$ cat src/rtl/alu_pkg.sv
// -----------------------------------------------------------------------------
// alu_pkg
// Shared constants and types for the RV32I integer ALU slice.
//   XLEN_DEFAULT   : default operand/result width
//   OP_IMM, OP     : RV32I major opcodes handled by the ALU
//   funct3_e       : funct3 encodings of the integer register/immediate group
//   shift_mode_e   : barrel shifter operating modes
//   bit_reverse32  : helper used to build a left shift from a right shifter
// -----------------------------------------------------------------------------
package alu_pkg;

  localparam int XLEN_DEFAULT = 32;

  localparam logic [6:0] OP_IMM = 7'b0010011;
  localparam logic [6:0] OP     = 7'b0110011;

  typedef enum logic [2:0] {
    F3_ADD  = 3'b000,
    F3_SLL  = 3'b001,
    F3_SLT  = 3'b010,
    F3_SLTU = 3'b011,
    F3_XOR  = 3'b100,
    F3_SR   = 3'b101,
    F3_OR   = 3'b110,
    F3_AND  = 3'b111
  } funct3_e;

  typedef enum logic [1:0] {
    SHIFT_SLL = 2'b00,
    SHIFT_SRL = 2'b01,
    SHIFT_SRA = 2'b10
  } shift_mode_e;

  function automatic logic [31:0] bit_reverse32(input logic [31:0] v);
    logic [31:0] r;
    for (int i = 0; i < 32; i++) begin
      r[i] = v[31-i];
    end
    return r;
  endfunction

endpackage

$ cat src/rtl/alu_if.sv
// -----------------------------------------------------------------------------
// alu_if
// Instruction/operand bus into the ALU and registered result back out.
//   opcode  : RV32I major opcode
//   funct3  : RV32I funct3 field
//   modbit  : instruction bit 30 (SUB / SRA select)
//   imm     : sign-extended I-type immediate
//   rs1/rs2 : source operands
//   rd      : registered result
//   comp    : registered completion flag for rd
// Modports: master drives the instruction side, slave is the ALU.
// -----------------------------------------------------------------------------
interface alu_if #(
  parameter int XLEN = alu_pkg::XLEN_DEFAULT
);

  logic [6:0]      opcode;
  logic [2:0]      funct3;
  logic            modbit;
  logic [XLEN-1:0] imm;
  logic [XLEN-1:0] rs1;
  logic [XLEN-1:0] rs2;
  logic [XLEN-1:0] rd;
  logic            comp;

  modport master (
    output opcode,
    output funct3,
    output modbit,
    output imm,
    output rs1,
    output rs2,
    input  rd,
    input  comp
  );

  modport slave (
    input  opcode,
    input  funct3,
    input  modbit,
    input  imm,
    input  rs1,
    input  rs2,
    output rd,
    output comp
  );

endinterface

$ cat src/rtl/alu_shifter.sv
// -----------------------------------------------------------------------------
// alu_shifter
// 32-bit five-stage logarithmic barrel shifter.
//   a     : value to shift
//   shamt : shift amount (0..31)
//   mode  : SHIFT_SLL, SHIFT_SRL or SHIFT_SRA
//   y     : shifted result
// Only a right shifter is built; left shifts reverse the bit order on the
// way in and out, so one set of stage muxes serves all three modes.
// -----------------------------------------------------------------------------
module alu_shifter
  import alu_pkg::*;
(
  input  logic [31:0] a,
  input  logic [4:0]  shamt,
  input  shift_mode_e mode,
  output logic [31:0] y
);

  logic        fill;
  logic [31:0] stage [0:5];

  // Only an arithmetic right shift fills with the sign bit.
  assign fill     = (mode == SHIFT_SRA) ? a[31] : 1'b0;
  assign stage[0] = (mode == SHIFT_SLL) ? bit_reverse32(a) : a;

  for (genvar g = 0; g < 5; g++) begin : g_stage
    localparam int DIST = 1 << g;
    assign stage[g+1] = shamt[g] ? {{DIST{fill}}, stage[g][31:DIST]} : stage[g];
  end

  assign y = (mode == SHIFT_SLL) ? bit_reverse32(stage[5]) : stage[5];

endmodule

$ cat src/rtl/alu.sv
// -----------------------------------------------------------------------------
// alu
// RV32I integer ALU with a single registered result stage.
//   clk   : sole clock, rising edge
//   reset : asynchronous, active-high; clears rd and comp immediately
//   bus   : alu_if slave modport (instruction/operands in, rd/comp out)
// Inputs are sampled every rising edge. A valid OP/OP-IMM opcode loads rd
// and raises comp; any other opcode holds rd and drops comp, so comp always
// describes the most recent edge only.
// -----------------------------------------------------------------------------
module alu
  import alu_pkg::*;
#(
  parameter int XLEN = XLEN_DEFAULT
) (
  input  logic clk,
  input  logic reset,
  alu_if.slave bus
);

  logic            is_op;
  logic            is_op_imm;
  logic            valid;
  logic [XLEN-1:0] op_a;
  logic [XLEN-1:0] op_b;
  logic [XLEN-1:0] result;
  logic [XLEN-1:0] shift_y;
  shift_mode_e     shift_mode;
  funct3_e         f3;
  logic [XLEN-1:0] rd_q;
  logic            comp_q;

  assign is_op     = (bus.opcode == OP);
  assign is_op_imm = (bus.opcode == OP_IMM);
  assign valid     = is_op | is_op_imm;

  assign op_a = bus.rs1;
  assign op_b = is_op_imm ? bus.imm : bus.rs2;
  assign f3   = funct3_e'(bus.funct3);

  always_comb begin
    shift_mode = SHIFT_SLL;
    if (f3 == F3_SR) begin
      shift_mode = bus.modbit ? SHIFT_SRA : SHIFT_SRL;
    end
  end

  // For immediates, bit 30 belongs to the immediate itself (SRAI aside), so
  // modbit only selects subtraction for register-register ops.
  alu_shifter u_shifter (
    .a     (op_a),
    .shamt (op_b[4:0]),
    .mode  (shift_mode),
    .y     (shift_y)
  );

  always_comb begin
    result = '0;
    unique case (f3)
      F3_ADD:  result = (is_op && bus.modbit) ? (op_a - op_b) : (op_a + op_b);
      F3_SLL:  result = shift_y;
      F3_SLT:  result = {{(XLEN-1){1'b0}}, ($signed(op_a) < $signed(op_b))};
      F3_SLTU: result = {{(XLEN-1){1'b0}}, (op_a < op_b)};
      F3_XOR:  result = op_a ^ op_b;
      F3_SR:   result = shift_y;
      F3_OR:   result = op_a | op_b;
      F3_AND:  result = op_a & op_b;
      default: result = '0;
    endcase
  end

  always_ff @(posedge clk or posedge reset) begin
    if (reset) begin
      rd_q   <= '0;
      comp_q <= 1'b0;
    end else begin
      comp_q <= valid;
      if (valid) begin
        rd_q <= result;
      end
    end
  end

  assign bus.rd   = rd_q;
  assign bus.comp = comp_q;

endmodule

$ cat src/flat_wrapper.sv
// flat-port wrapper written by rule: the top's interface ports become plain ports
module alu_flat import alu_pkg::*;
#(
  parameter int XLEN = XLEN_DEFAULT
)
  (clk, reset, bus_opcode, bus_funct3, bus_modbit, bus_imm, bus_rs1, bus_rs2, bus_rd, bus_comp);
  alu_if #(.XLEN(XLEN)) bus_i ();
  input  logic clk;
  input  logic reset;
  input wire logic [$bits(bus_i.opcode)-1:0] bus_opcode;
  input wire logic [$bits(bus_i.funct3)-1:0] bus_funct3;
  input wire logic [$bits(bus_i.modbit)-1:0] bus_modbit;
  input wire logic [$bits(bus_i.imm)-1:0] bus_imm;
  input wire logic [$bits(bus_i.rs1)-1:0] bus_rs1;
  input wire logic [$bits(bus_i.rs2)-1:0] bus_rs2;
  output wire logic [$bits(bus_i.rd)-1:0] bus_rd;
  output wire logic [$bits(bus_i.comp)-1:0] bus_comp;
  assign bus_i.opcode = bus_opcode;
  assign bus_i.funct3 = bus_funct3;
  assign bus_i.modbit = bus_modbit;
  assign bus_i.imm = bus_imm;
  assign bus_i.rs1 = bus_rs1;
  assign bus_i.rs2 = bus_rs2;
  assign bus_rd = bus_i.rd;
  assign bus_comp = bus_i.comp;
  alu #(.XLEN(XLEN)) u_core (.clk(clk), .reset(reset), .bus(bus_i));
endmodule
$ cat config.mk
export PLATFORM = ihp-sg13g2
export DESIGN_NAME = alu_flat
export DESIGN_NICKNAME = d
export VERILOG_FILES = /design/src/rtl/alu_pkg.sv /design/src/rtl/alu_if.sv /design/src/rtl/alu_shifter.sv /design/src/rtl/alu.sv /design/src/flat_wrapper.sv
export SDC_FILE = /design/constraint.sdc
export NUM_CORES = 1
export LEC_CHECK = 0
export BUFFER_PORTS_ARGS = -buffer_cell sg13g2_buf_4
export CAP_MARGIN = 20
export CORE_AREA = 18 18 185 188
export DETAILED_ROUTE_END_ITERATION = 16
export DIE_AREA = 0 0 203 206
export PLACE_DENSITY = 0.76
export SLEW_MARGIN = 20
export SYNTH_ARGS = -nofsm -noshare
export SYNTH_HDL_FRONTEND = slang
export SYNTH_SLANG_ARGS = --single-unit
$ cat constraint.sdc
create_clock -name clk -period 2.8 [get_ports clk]
set_input_delay 0.14 -clock clk [delete_from_list [all_inputs] [get_ports clk]]
set_output_delay 0.14 -clock clk [all_outputs]
set_load 0.005 [all_outputs]
==> results.sh, run 1 <==
export IMPL_status="completed"
export IMPL_drt_iter0_drc=902
export IMPL_cts_buffers=9
export IMPL_firstDrtPassIters=5
export IMPL_vias_per_cell=6.75
export IMPL_cp_arrival_ns=2.75
export IMPL_power_density_nw_per_um2=126
export IMPL_dp_cells=1703
export IMPL_yosysUniqueCellTypes=36
export IMPL_cts_tree="built"
export IMPL_yosysMostFrequentCell="o21ai_1"
export IMPL_post_drt_wl_per_cell_um=27.1
export IMPL_grt_ovfl_total=0
export IMPL_drtAntennaViolNets=0
export IMPL_crit_required_ns=2.83
export IMPL_crit_fanout=8
export IMPL_synthXorXnorAreaFrac_pct=4.59
export IMPL_taps=0
export IMPL_grt_pass1_wl_um=71500
export IMPL_yosys_area_share_simple_pct=25.9
export IMPL_clock_sinks=33
export IMPL_finClkSkew_ns=0
export IMPL_synthTopCellsByCount="o21ai_1 (193), a21oi_1 (176), nand2_1 (170)"
export IMPL_syn_inst=1500
export IMPL_slew_limit_headroom_pct=79.1
export IMPL_p_total_mw=2.41
export IMPL_die_y_um=206
export IMPL_grt_setup_unrepaired="yes"
export IMPL_vias=11705
export IMPL_synth_seq_cells=33
export IMPL_io_pins=142
export IMPL_synth_top_area_cell="mux2_1"
export IMPL_wl_um=47000
export IMPL_post_route_period_util_pct=97.2
export IMPL_power_leakage_nw=630
export IMPL_synth_comb_area_leader="compound AO/OA/AOI/OAI gates"
export IMPL_start_util_pct=58.3
export IMPL_core_sq_um=27700
export IMPL_placed_cell_area_sq_um=18600
export IMPL_hold_buffers=0
export IMPL_critPathLaunchType="primary input"
export IMPL_fin_area_sq_um=19100
export IMPL_clockBufferDepth=2
export IMPL_dpl_hpwl_um=40600
export IMPL_synth_seq_area_share_pct=10.0
export IMPL_synthMuxAreaShare_pct=13.9
export IMPL_synth_ff_type="dfrbpq_1"
export IMPL_netlist_area_leader_share_pct=13.4
export IMPL_final_setup_tns_ns=0
export IMPL_antenna_found_initial=0
export IMPL_grtUsageTotal_pct=14.5
export IMPL_avgSynthCellArea_sq_um=10.8
export IMPL_setup_viol=0
export IMPL_clkTransAtPathRegs_ns=0.03
export IMPL_synth_fp_nets=1609
export IMPL_place_port_buffers=141
export IMPL_antennaDiodeCount=0
export IMPL_worst_pin_slew_ns=0.523
export IMPL_period_needed_ns=2.72
export IMPL_synthTopCellsByArea="mux2_1 (13%), o21ai_1 (11%), dfrbpq_1 (10%)"
export IMPL_cap_violations=0
export IMPL_drive_above_1_share_pct=12.3
export IMPL_drv_slew=0
export IMPL_area_growth_pct=18.4
export IMPL_drc=0
export IMPL_yosysWarnings=1
export IMPL_dieArea_sq_um=41800
export IMPL_cts_root_buf="buf_8"
export IMPL_hold_class="reg2reg"
export IMPL_fmax_mhz=367
export IMPL_fin_nets=1838
export IMPL_insertion_delay_ns=0.17
export IMPL_num_rows=44
export IMPL_end_kind="flip-flop"
export IMPL_place_congestion=0.675
export IMPL_fin_cells=1734
export IMPL_synthesis_area_sq_um=16100
export IMPL_ctsHtreeMaxLevel=3
export IMPL_worstSetupPathType="in2reg"
export IMPL_drv_fanout=0
export IMPL_ir_drop_v=0.00304
export IMPL_die_w_um=203
export IMPL_grt_pass1_vias=11063
export IMPL_grt_start_max_net_pins=9
export IMPL_timing_hold_violations_final=0
export IMPL_synth_compound_area_share_pct=32.4
-- worst paths after layout --
kind / start / endpoint / slack [ns] / cells past startpoint
worst max register to register: u_core.bus.rd[28] / u_core.bus.rd[28] / 2.24 / 3
worst min-delay path: u_core.bus.rd[3] / u_core.bus.rd[3] / 0.29 / 2
worst min register to register: u_core.bus.rd[3] / u_core.bus.rd[3] / 0.29 / 2
worst max-delay path: bus_opcode[4] / u_core.bus.rd[29] / 0.08 / 21
max in group asynchronous: reset / u_core.bus.rd[30] / 2.18 / 3
min in group asynchronous: reset / u_core.bus.rd[21] / 0.32 / 2
-- per-layer routing --
layer	wire length, um	GRT usage, %	up-vias	share of wire [%]
Metal5	115	0	-	0.24
Metal4	4850	1.43	14	10
Metal3	21000	23.1	674	45
Metal2	21000	35.2	5329	45
Metal1	-	-	5688	-
-- per-stage QoR --
| step | utilization (%) | setup WS, ns | hold WS [ns] |
|---|---|---|---|
| floorplan | - | 0.181 | 0.273 |
| global placement | 67.1 | -0.0885 | 0.280 |
| detailed placement | 67.1 | -0.141 | 0.284 |
| CTS | 68.0 | 0.0394 | 0.292 |
| global route | 69.0 | -0.0469 | 0.309 |
| finish | 69.0 | 0.0782 | 0.289 |
-- logic make-up after synthesis --
| logic type | after synthesis |
|---|---|
| AOI/OAI and AO/OA | 512 |
| muxes | 121 |
| buffers and inverters | 283 |
| and+or+nand+nor | 500 |
| DFF | 33 |
| xor gates and xnor gates | 51 |
-- power by group --
group          internal [mW]  switching [mW]  total, mW
Combinational          0.577           0.660       1.24
Clock                  0.243           0.134      0.378
Sequential             0.760          0.0404      0.800
-- area by class of cell --
type / instances / area [sq um]
clock buffers: 9 / 212
clock inverters: 7 / 38.1
fillers: 1577 / 8600
inverters: 86 / 468
multi-input cells: 1184 / 12500
flip-flops and latches: 33 / 1620
repair buffers: 415 / 4310
-- state kept, by name, summed over array words and instances, names as in the netlist --
name,count
u_core.bus.comp,1
u_core.bus.rd,32
-- cell usage in the layout, fill, tap and decap left out, types with 33 or more instances in the layout --
master | Yosys | routed
a21oi_1 | 176 | 176
a221oi_1 | 74 | 74
a22oi_1 | 38 | 38
and2_1 | 47 | 45
buf_1 | 145 | 239
buf_4 | 13 | 145
dfrbpq_1 | 33 | 33
inv_1 | 86 | 93
mux2_1 | 119 | 115
nand2_1 | 170 | 170
nor2_1 | 127 | 127
o21ai_1 | 193 | 193
xnor2_1 | 34 | 34
-- worst max-delay path, stage by stage --
cell      delay (ns)
buf_8           0.05
nor2b_2         0.11
nand4_1         0.16
buf_8           0.12
buf_16          0.08
buf_16          0.08
buf_8           0.08
buf_2           0.11
mux2_1          0.16
xnor2_1         0.13
or4_1           0.24
a21o_1          0.14
a22oi_1         0.08
nand2b_1        0.10
a221oi_1        0.13
o21ai_1         0.17
and2_2          0.15
nor2_2          0.03
a221oi_1        0.22
mux2_1          0.21
a221oi_1        0.08
-- what timing repair did --
action | in CTS | in global routing
endpoints found under the setup margin | 0 | 14
hold endpoints to repair | 0 | 0
resized for setup | 0 | 29
setup buffers | 0 | 15
Power figures use the tool's default switching activity.
==> run 2, diff against run 1 <==
Settings changed: CORE_AREA 18 18 185 188 to 18 18 189 192, DIE_AREA 0 0 203 206 to 0 0 207 210.
Clock period 2.8 ns to 2.3 ns, I/O delays scaled along.
==> run 2 against run 1 <==
The run now ends with negative setup slack unresolved. Global-route usage increased by 0.55 points. Clock skew unchanged. Non-clock buffer count increased by 246. Critical path depth increased by 2. Wire length increased by 8.9%. Count of clock-buffer cells in the layout unchanged. Sequential share of layout area decreased by 0.89 points. Cell count increased by 14%. Critical endpoint unchanged. Highest routed layer unchanged.
==> results.sh, run 2 (synthesis gave the netlist of run 1 again) <==
export IMPL_core_sq_um=29000
export IMPL_drtAntennaViolNets=0
export IMPL_cts_buffers=9
export IMPL_metal3WireLength_um=22500
export IMPL_taps=0
export IMPL_antennaDiodeCount=0
export IMPL_grt_ovfl_total=0
export IMPL_end_kind="flip-flop"
export IMPL_grt_setup_unrepaired="yes"
export IMPL_cap_violations=0
export IMPL_violations="negative setup slack"
export IMPL_vias_per_cell=6.48
export IMPL_firstDrtPassIters=7
export IMPL_multi_input_area_sq_um=12600
export IMPL_crit_fanout=5
export IMPL_finClkSkew_ns=0
export IMPL_metal2_length_um=22600
export IMPL_status="finished, violations left"
export IMPL_power_density_nw_per_um2=148
export IMPL_post_route_period_util_pct=119
export IMPL_drc=0
export IMPL_worst_pin_slew_ns=0.382
export IMPL_power_leakage_nw=625
export IMPL_drive_above_1_share_pct=13.7
export IMPL_p_total_mw=3.16
export IMPL_cp_arrival_ns=2.77
export IMPL_slew_limit_headroom_pct=84.7
export IMPL_vias=12828
export IMPL_timing_hold_violations_final=0
export IMPL_cts_tree="built"
export IMPL_wl_metal4_um=5800
export IMPL_num_rows=45
export IMPL_seq_area_sq_um=1620
export IMPL_drv_fanout=0
export IMPL_mostFrequentLayoutCell="buf_1"
export IMPL_grt_start_max_net_pins=9
export IMPL_setup_slack_ns=-0.442
export IMPL_area_growth_pct=32.2
export IMPL_final_cell_mix="buf_1 (447), o21ai_1 (193), nand2_1 (168), a21oi_1 (159), buf_4 (146)"
export IMPL_post_drt_wl_per_cell_um=25.8
export IMPL_dieArea_sq_um=43500
export IMPL_grt_pass1_vias=12116
export IMPL_grt_pass1_wl_um=77600
export IMPL_antenna_found_initial=0
export IMPL_die_y_um=210
export IMPL_worstSetupPathType="in2reg"
export IMPL_drv_slew=0
export IMPL_setup_viol=30
export IMPL_final_setup_tns_ns=-7.50
export IMPL_hold_class="in2async"
export IMPL_hold_ws_ns=0.277
export IMPL_io_pins=142
export IMPL_drt_iter0_drc=1162
export IMPL_dpl_hpwl_um=42800
export IMPL_crit_start="bus_opcode[1]"
export IMPL_cts_root_buf="buf_8"
export IMPL_critPathLaunchType="primary input"
export IMPL_fin_nets=2084
export IMPL_ctsHtreeMaxLevel=3
export IMPL_insertion_delay_ns=0.17
export IMPL_ir_drop_v=0.00379
export IMPL_grtUsageTotal_pct=15.1
export IMPL_place_congestion=0.586
export IMPL_fmax_mhz=365
export IMPL_crit_required_ns=2.33
export IMPL_place_port_buffers=141
export IMPL_largest_reg_flops=32
export IMPL_wl_um=51200
export IMPL_clock_sinks=33
export IMPL_start_util_pct=55.7
export IMPL_fin_cells=1980
export IMPL_fillers=1444
export IMPL_top_layer="Metal5"
export IMPL_clockBufferDepth=2
export IMPL_period_needed_ns=2.74
export IMPL_clkTransAtPathRegs_ns=0.03
export IMPL_rr_startpoint="u_core.bus.rd[28]"
export IMPL_dp_cells=1915
export IMPL_die_w_um=207
-- run 2: cell count changes in the layout (fill, tap and decap cells not counted), sizes merged --
cell | before | now
buf | 424 | 670
-- run 2: cell type report --
cell class,instances,area share [%]
multi-input combinational,1184,58.8
timing repair buffer,661,30.2
sequential,33,7.58
inverter,86,2.19
clock buffer,9,0.995
clock inverter,7,0.179
-- run 2: where the power goes --
group	internal, mW	switching (mW)
clock	0.296	0.172
sequential	0.925	0.0482
combinational	0.837	0.886
total	2.06	1.11
-- run 2: final timing paths --
| kind | endpoint | slack, ns | cells after the start |
|---|---|---|---|
| max reg2reg | u_core.bus.rd[28] | 1.73 | 3 |
| min in group clk | u_core.bus.rd[20] | 0.29 | 2 |
| max in group asynchronous | u_core.bus.rd[29] | 1.54 | 4 |
| min | u_core.bus.rd[18] | 0.28 | 2 |
| max | u_core.bus.rd[29] | -0.44 | 23 |
| min reg2reg | u_core.bus.rd[20] | 0.29 | 2 |
-- run 2: critical path, stage by stage --
cell	delay (ns)
buf_8	0.05
and2_1	0.09
nand4_1	0.17
buf_2	0.13
buf_8	0.08
buf_1	0.08
buf_8	0.08
mux2_1	0.14
o21ai_1	0.13
a221oi_1	0.09
buf_2	0.11
a21o_2	0.18
a21oi_2	0.12
o21ai_1	0.08
a221oi_1	0.13
buf_2	0.13
o21ai_1	0.11
buf_2	0.12
nand3_1	0.05
nand3_1	0.09
a221oi_1	0.21
mux2_1	0.21
a221oi_1	0.07
-- run 2: metrics by stage --
step / setup slack (ns) / utilization (%) / cell area, sq um
4_1_cts: -0.304 / 72.3 / 21000
3_3_place_gp: -0.587 / 69.6 / 20200
5_1_grt: -0.609 / 73.6 / 21300
2_1_floorplan: -0.253 / - / 16200
6_report: -0.442 / 73.6 / 21300
3_5_place_dp: -0.695 / 69.6 / 20200
-- run 2: layer usage --
layer   up-vias  GRT usage (%)
Metal5        -          0.227
Metal1     6194              -
Metal2     5786           35.5
Metal3      827           24.3
Metal4       21           1.37
-- run 2: timing repair --
| item | 4_1_cts | 5_1_grt |
|---|---|---|
| endpoints found under the setup margin | 32 | 32 |
| setup buffers | 33 | 23 |
| pin swaps | 63 | 76 |
| resized for setup | 49 | 38 |
| hold buffers | 0 | 0 |
| gates cloned | 0 | 0 |
==> run 3, diff against run 2 <==
Settings changed: CELL_PAD_IN_SITES_DETAIL_PLACEMENT from default to 1, CELL_PAD_IN_SITES_GLOBAL_PLACEMENT from default to 2, CORE_AREA 18 18 189 192 to 18 18 244 247, DIE_AREA 0 0 207 210 to 0 0 262 265, PLACE_DENSITY 0.76 to 0.75, SLEW_MARGIN 20 to 0.
==> run 3 against run 2 <==
Largest cell class unchanged. Clock power about the same. Sequential share of layout area down 0.16 points. The run still ends with negative setup slack unresolved. Fmax down 6.6%. Flip-flop and latch count unchanged. Utilization decreased by 31 points. Cell count rose by 1.4%. Worst hold slack lost 0.046 ns.
==> results.sh, run 3 (synthesis gave the netlist of run 1 again) <==
export IMPL_status="finished, violations left"
export IMPL_violations="negative setup slack"
export IMPL_fmax_mhz=341
export IMPL_num_rows=60
export IMPL_vias_per_cell=6.23
export IMPL_grt_ovfl_total=0
export IMPL_crit_slowest_cell="a221oi_1"
export IMPL_dpl_hpwl_um=52700
export IMPL_die_w_um=262
export IMPL_wl_um=61200
export IMPL_fin_area_sq_um=21800
export IMPL_drt_iter0_drc=833
export IMPL_drtAntennaViolNets=0
export IMPL_hold_class="in2async"
export IMPL_post_route_period_util_pct=128
export IMPL_hold_buffers=0
export IMPL_drv_fanout=0
export IMPL_drv_slew=0
export IMPL_place_port_buffers=141
export IMPL_clkTransAtPathRegs_ns=0.03
export IMPL_insertion_delay_ns=0.17
export IMPL_mostFrequentLayoutCell="buf_1"
export IMPL_grt_start_max_net_pins=9
export IMPL_place_congestion=0.586
export IMPL_cp_arrival_ns=2.99
export IMPL_grt_pass1_vias=12751
export IMPL_period_needed_ns=2.93
export IMPL_cts_tree="built"
export IMPL_crit_required_ns=2.35
export IMPL_grt_setup_unrepaired="yes"
export IMPL_final_cell_mix="buf_1 (449), o21ai_1 (193), nand2_1 (162), buf_4 (149), a21oi_1 (145)"
export IMPL_reg2reg_depth=3
export IMPL_worst_pin_slew_ns=0.445
export IMPL_power_frac_comb_pct=55.6
export IMPL_antenna_found_initial=0
export IMPL_area_growth_pct=35.0
export IMPL_setup_viol=28
export IMPL_fin_util_pct=42.6
export IMPL_cap_violations=0
export IMPL_post_drt_wl_per_cell_um=30.5
export IMPL_p_total_mw=3.25
export IMPL_grtUsageTotal_pct=11.2
export IMPL_grt_pass1_wl_um=90400
export IMPL_timing_hold_violations_final=0
export IMPL_dieArea_sq_um=69400
export IMPL_antennaDiodeCount=0
export IMPL_firstDrtPassIters=5
export IMPL_drive_above_1_share_pct=16.2
export IMPL_io_pins=142
export IMPL_fillers=4085
export IMPL_crit_chain="buf_8 -> and2_2 -> nand4_1 -> buf_4 -> buf_8 -> buf_2 -> buf_8 -> buf_2 -> mux2_1 -> xor2_1 -> a221oi_1 -> a21o_2 -> a21oi_2 -> o21ai_1 -> a221oi_1 -> o21ai_1 -> buf_4 -> and3_2 -> a21oi_2 -> a221oi_1 -> mux2_1 -> a21o_1"
export IMPL_placed_cell_area_sq_um=20500
export IMPL_swShare_pct=35.5
export IMPL_hold_ws_ns=0.231
export IMPL_die_y_um=265
export IMPL_slowest_delay_ns=0.26
export IMPL_worstSetupPathType="in2reg"
export IMPL_clock_sinks=33
export IMPL_p_clk_share_pct=14.3
export IMPL_taps=0
export IMPL_final_setup_tns_ns=-11.73
export IMPL_finClkSkew_ns=0
export IMPL_slew_limit_headroom_pct=82.3
export IMPL_pwr_share_seq_pct=30.0
export IMPL_power_leakage_nw=1740
export IMPL_end_kind="flip-flop"
export IMPL_crit_fanout=5
export IMPL_critPathLaunchType="primary input"
export IMPL_intPower_mw=2.09
export IMPL_clockBufferDepth=2
export IMPL_start_util_pct=31.5
export IMPL_vias=12494
export IMPL_core_sq_um=51200
export IMPL_ir_drop_v=0.00291
export IMPL_power_density_nw_per_um2=149
export IMPL_fin_nets=2111
export IMPL_cts_root_buf="buf_8"
export IMPL_largest_reg_flops=32
export IMPL_switching_power_mw=1.15
export IMPL_drc=0
export IMPL_cts_buffers=9
export IMPL_setup_slack_ns=-0.634
export IMPL_ctsHtreeMaxLevel=3
-- run 3: cell count changes in the layout (fill, tap and decap cells not counted), sizes merged --
cell	change
buf	+27
-- run 3: power groups by stage --
stage / Clock (mW) / Combinational, mW / Sequential, mW
floorplan: 0 / 0.891 / 0.970
CTS: 0.471 / 1.71 / 0.978
detailed placement: 0 / 1.66 / 0.982
finish: 0.466 / 1.81 / 0.975
global route: 0.497 / 1.96 / 0.987
global placement: 0 / 1.62 / 0.979
-- run 3: final cells by class --
| cell class | instances | area [sq um] | area share, % |
|---|---|---|---|
| timing repair buffer | 688 | 6780 | 31.1 |
| inverter | 86 | 468 | 2.15 |
| clock inverter | 7 | 38.1 | 0.175 |
| sequential | 33 | 1620 | 7.42 |
| clock buffer | 9 | 212 | 0.975 |
| multi-input combinational | 1184 | 12700 | 58.1 |
-- run 3: through the flow --
stage / cells / worst slack, ns
detailed placement: 1943 / -0.815
global route: 2007 / -0.794
finish: 2007 / -0.634
floorplan: 1500 / -0.253
global placement: 1943 / -0.702
CTS: 1980 / -0.596
-- run 3: path summary, 6_finish.rpt --
| check | from | end | slack [ns] |
|---|---|---|---|
| setup / recovery | bus_opcode[0] | u_core.bus.rd[28] | -0.63 |
| hold / removal | reset | u_core.bus.comp | 0.23 |
| setup reg to reg | u_core.bus.rd[28] | u_core.bus.rd[28] | 1.75 |
| hold reg to reg | u_core.bus.rd[2] | u_core.bus.rd[2] | 0.29 |
| max in group asynchronous | reset | u_core.bus.rd[6] | 1.52 |
| min in group clk | u_core.bus.rd[2] | u_core.bus.rd[2] | 0.29 |
-- run 3: critical path, delay by kind of cell --
family | cells | cell delay [ns]
AOI/OAI and AO/OA | 9 | 1.34
xor gates and xnor gates | 1 | 0.12
buffers and inverters | 7 | 0.62
muxes | 2 | 0.36
and+or+nand+nor | 3 | 0.42
-- run 3: routing by layer --
metal	vias up	routed length (um)	global-route usage, %	share of wire, %
Metal5	-	115	0	0.19
Metal4	10	3550	0.940	5.8
Metal3	384	26900	17.6	44
Metal2	5857	30600	27.4	50
Metal1	6243	-	-	-
-- run 3: what timing repair did --
action | in CTS | in global routing
pin swaps | 62 | 95
setup buffers | 24 | 38
gates resized for setup | 50 | 82
setup endpoints to repair | 32 | 29
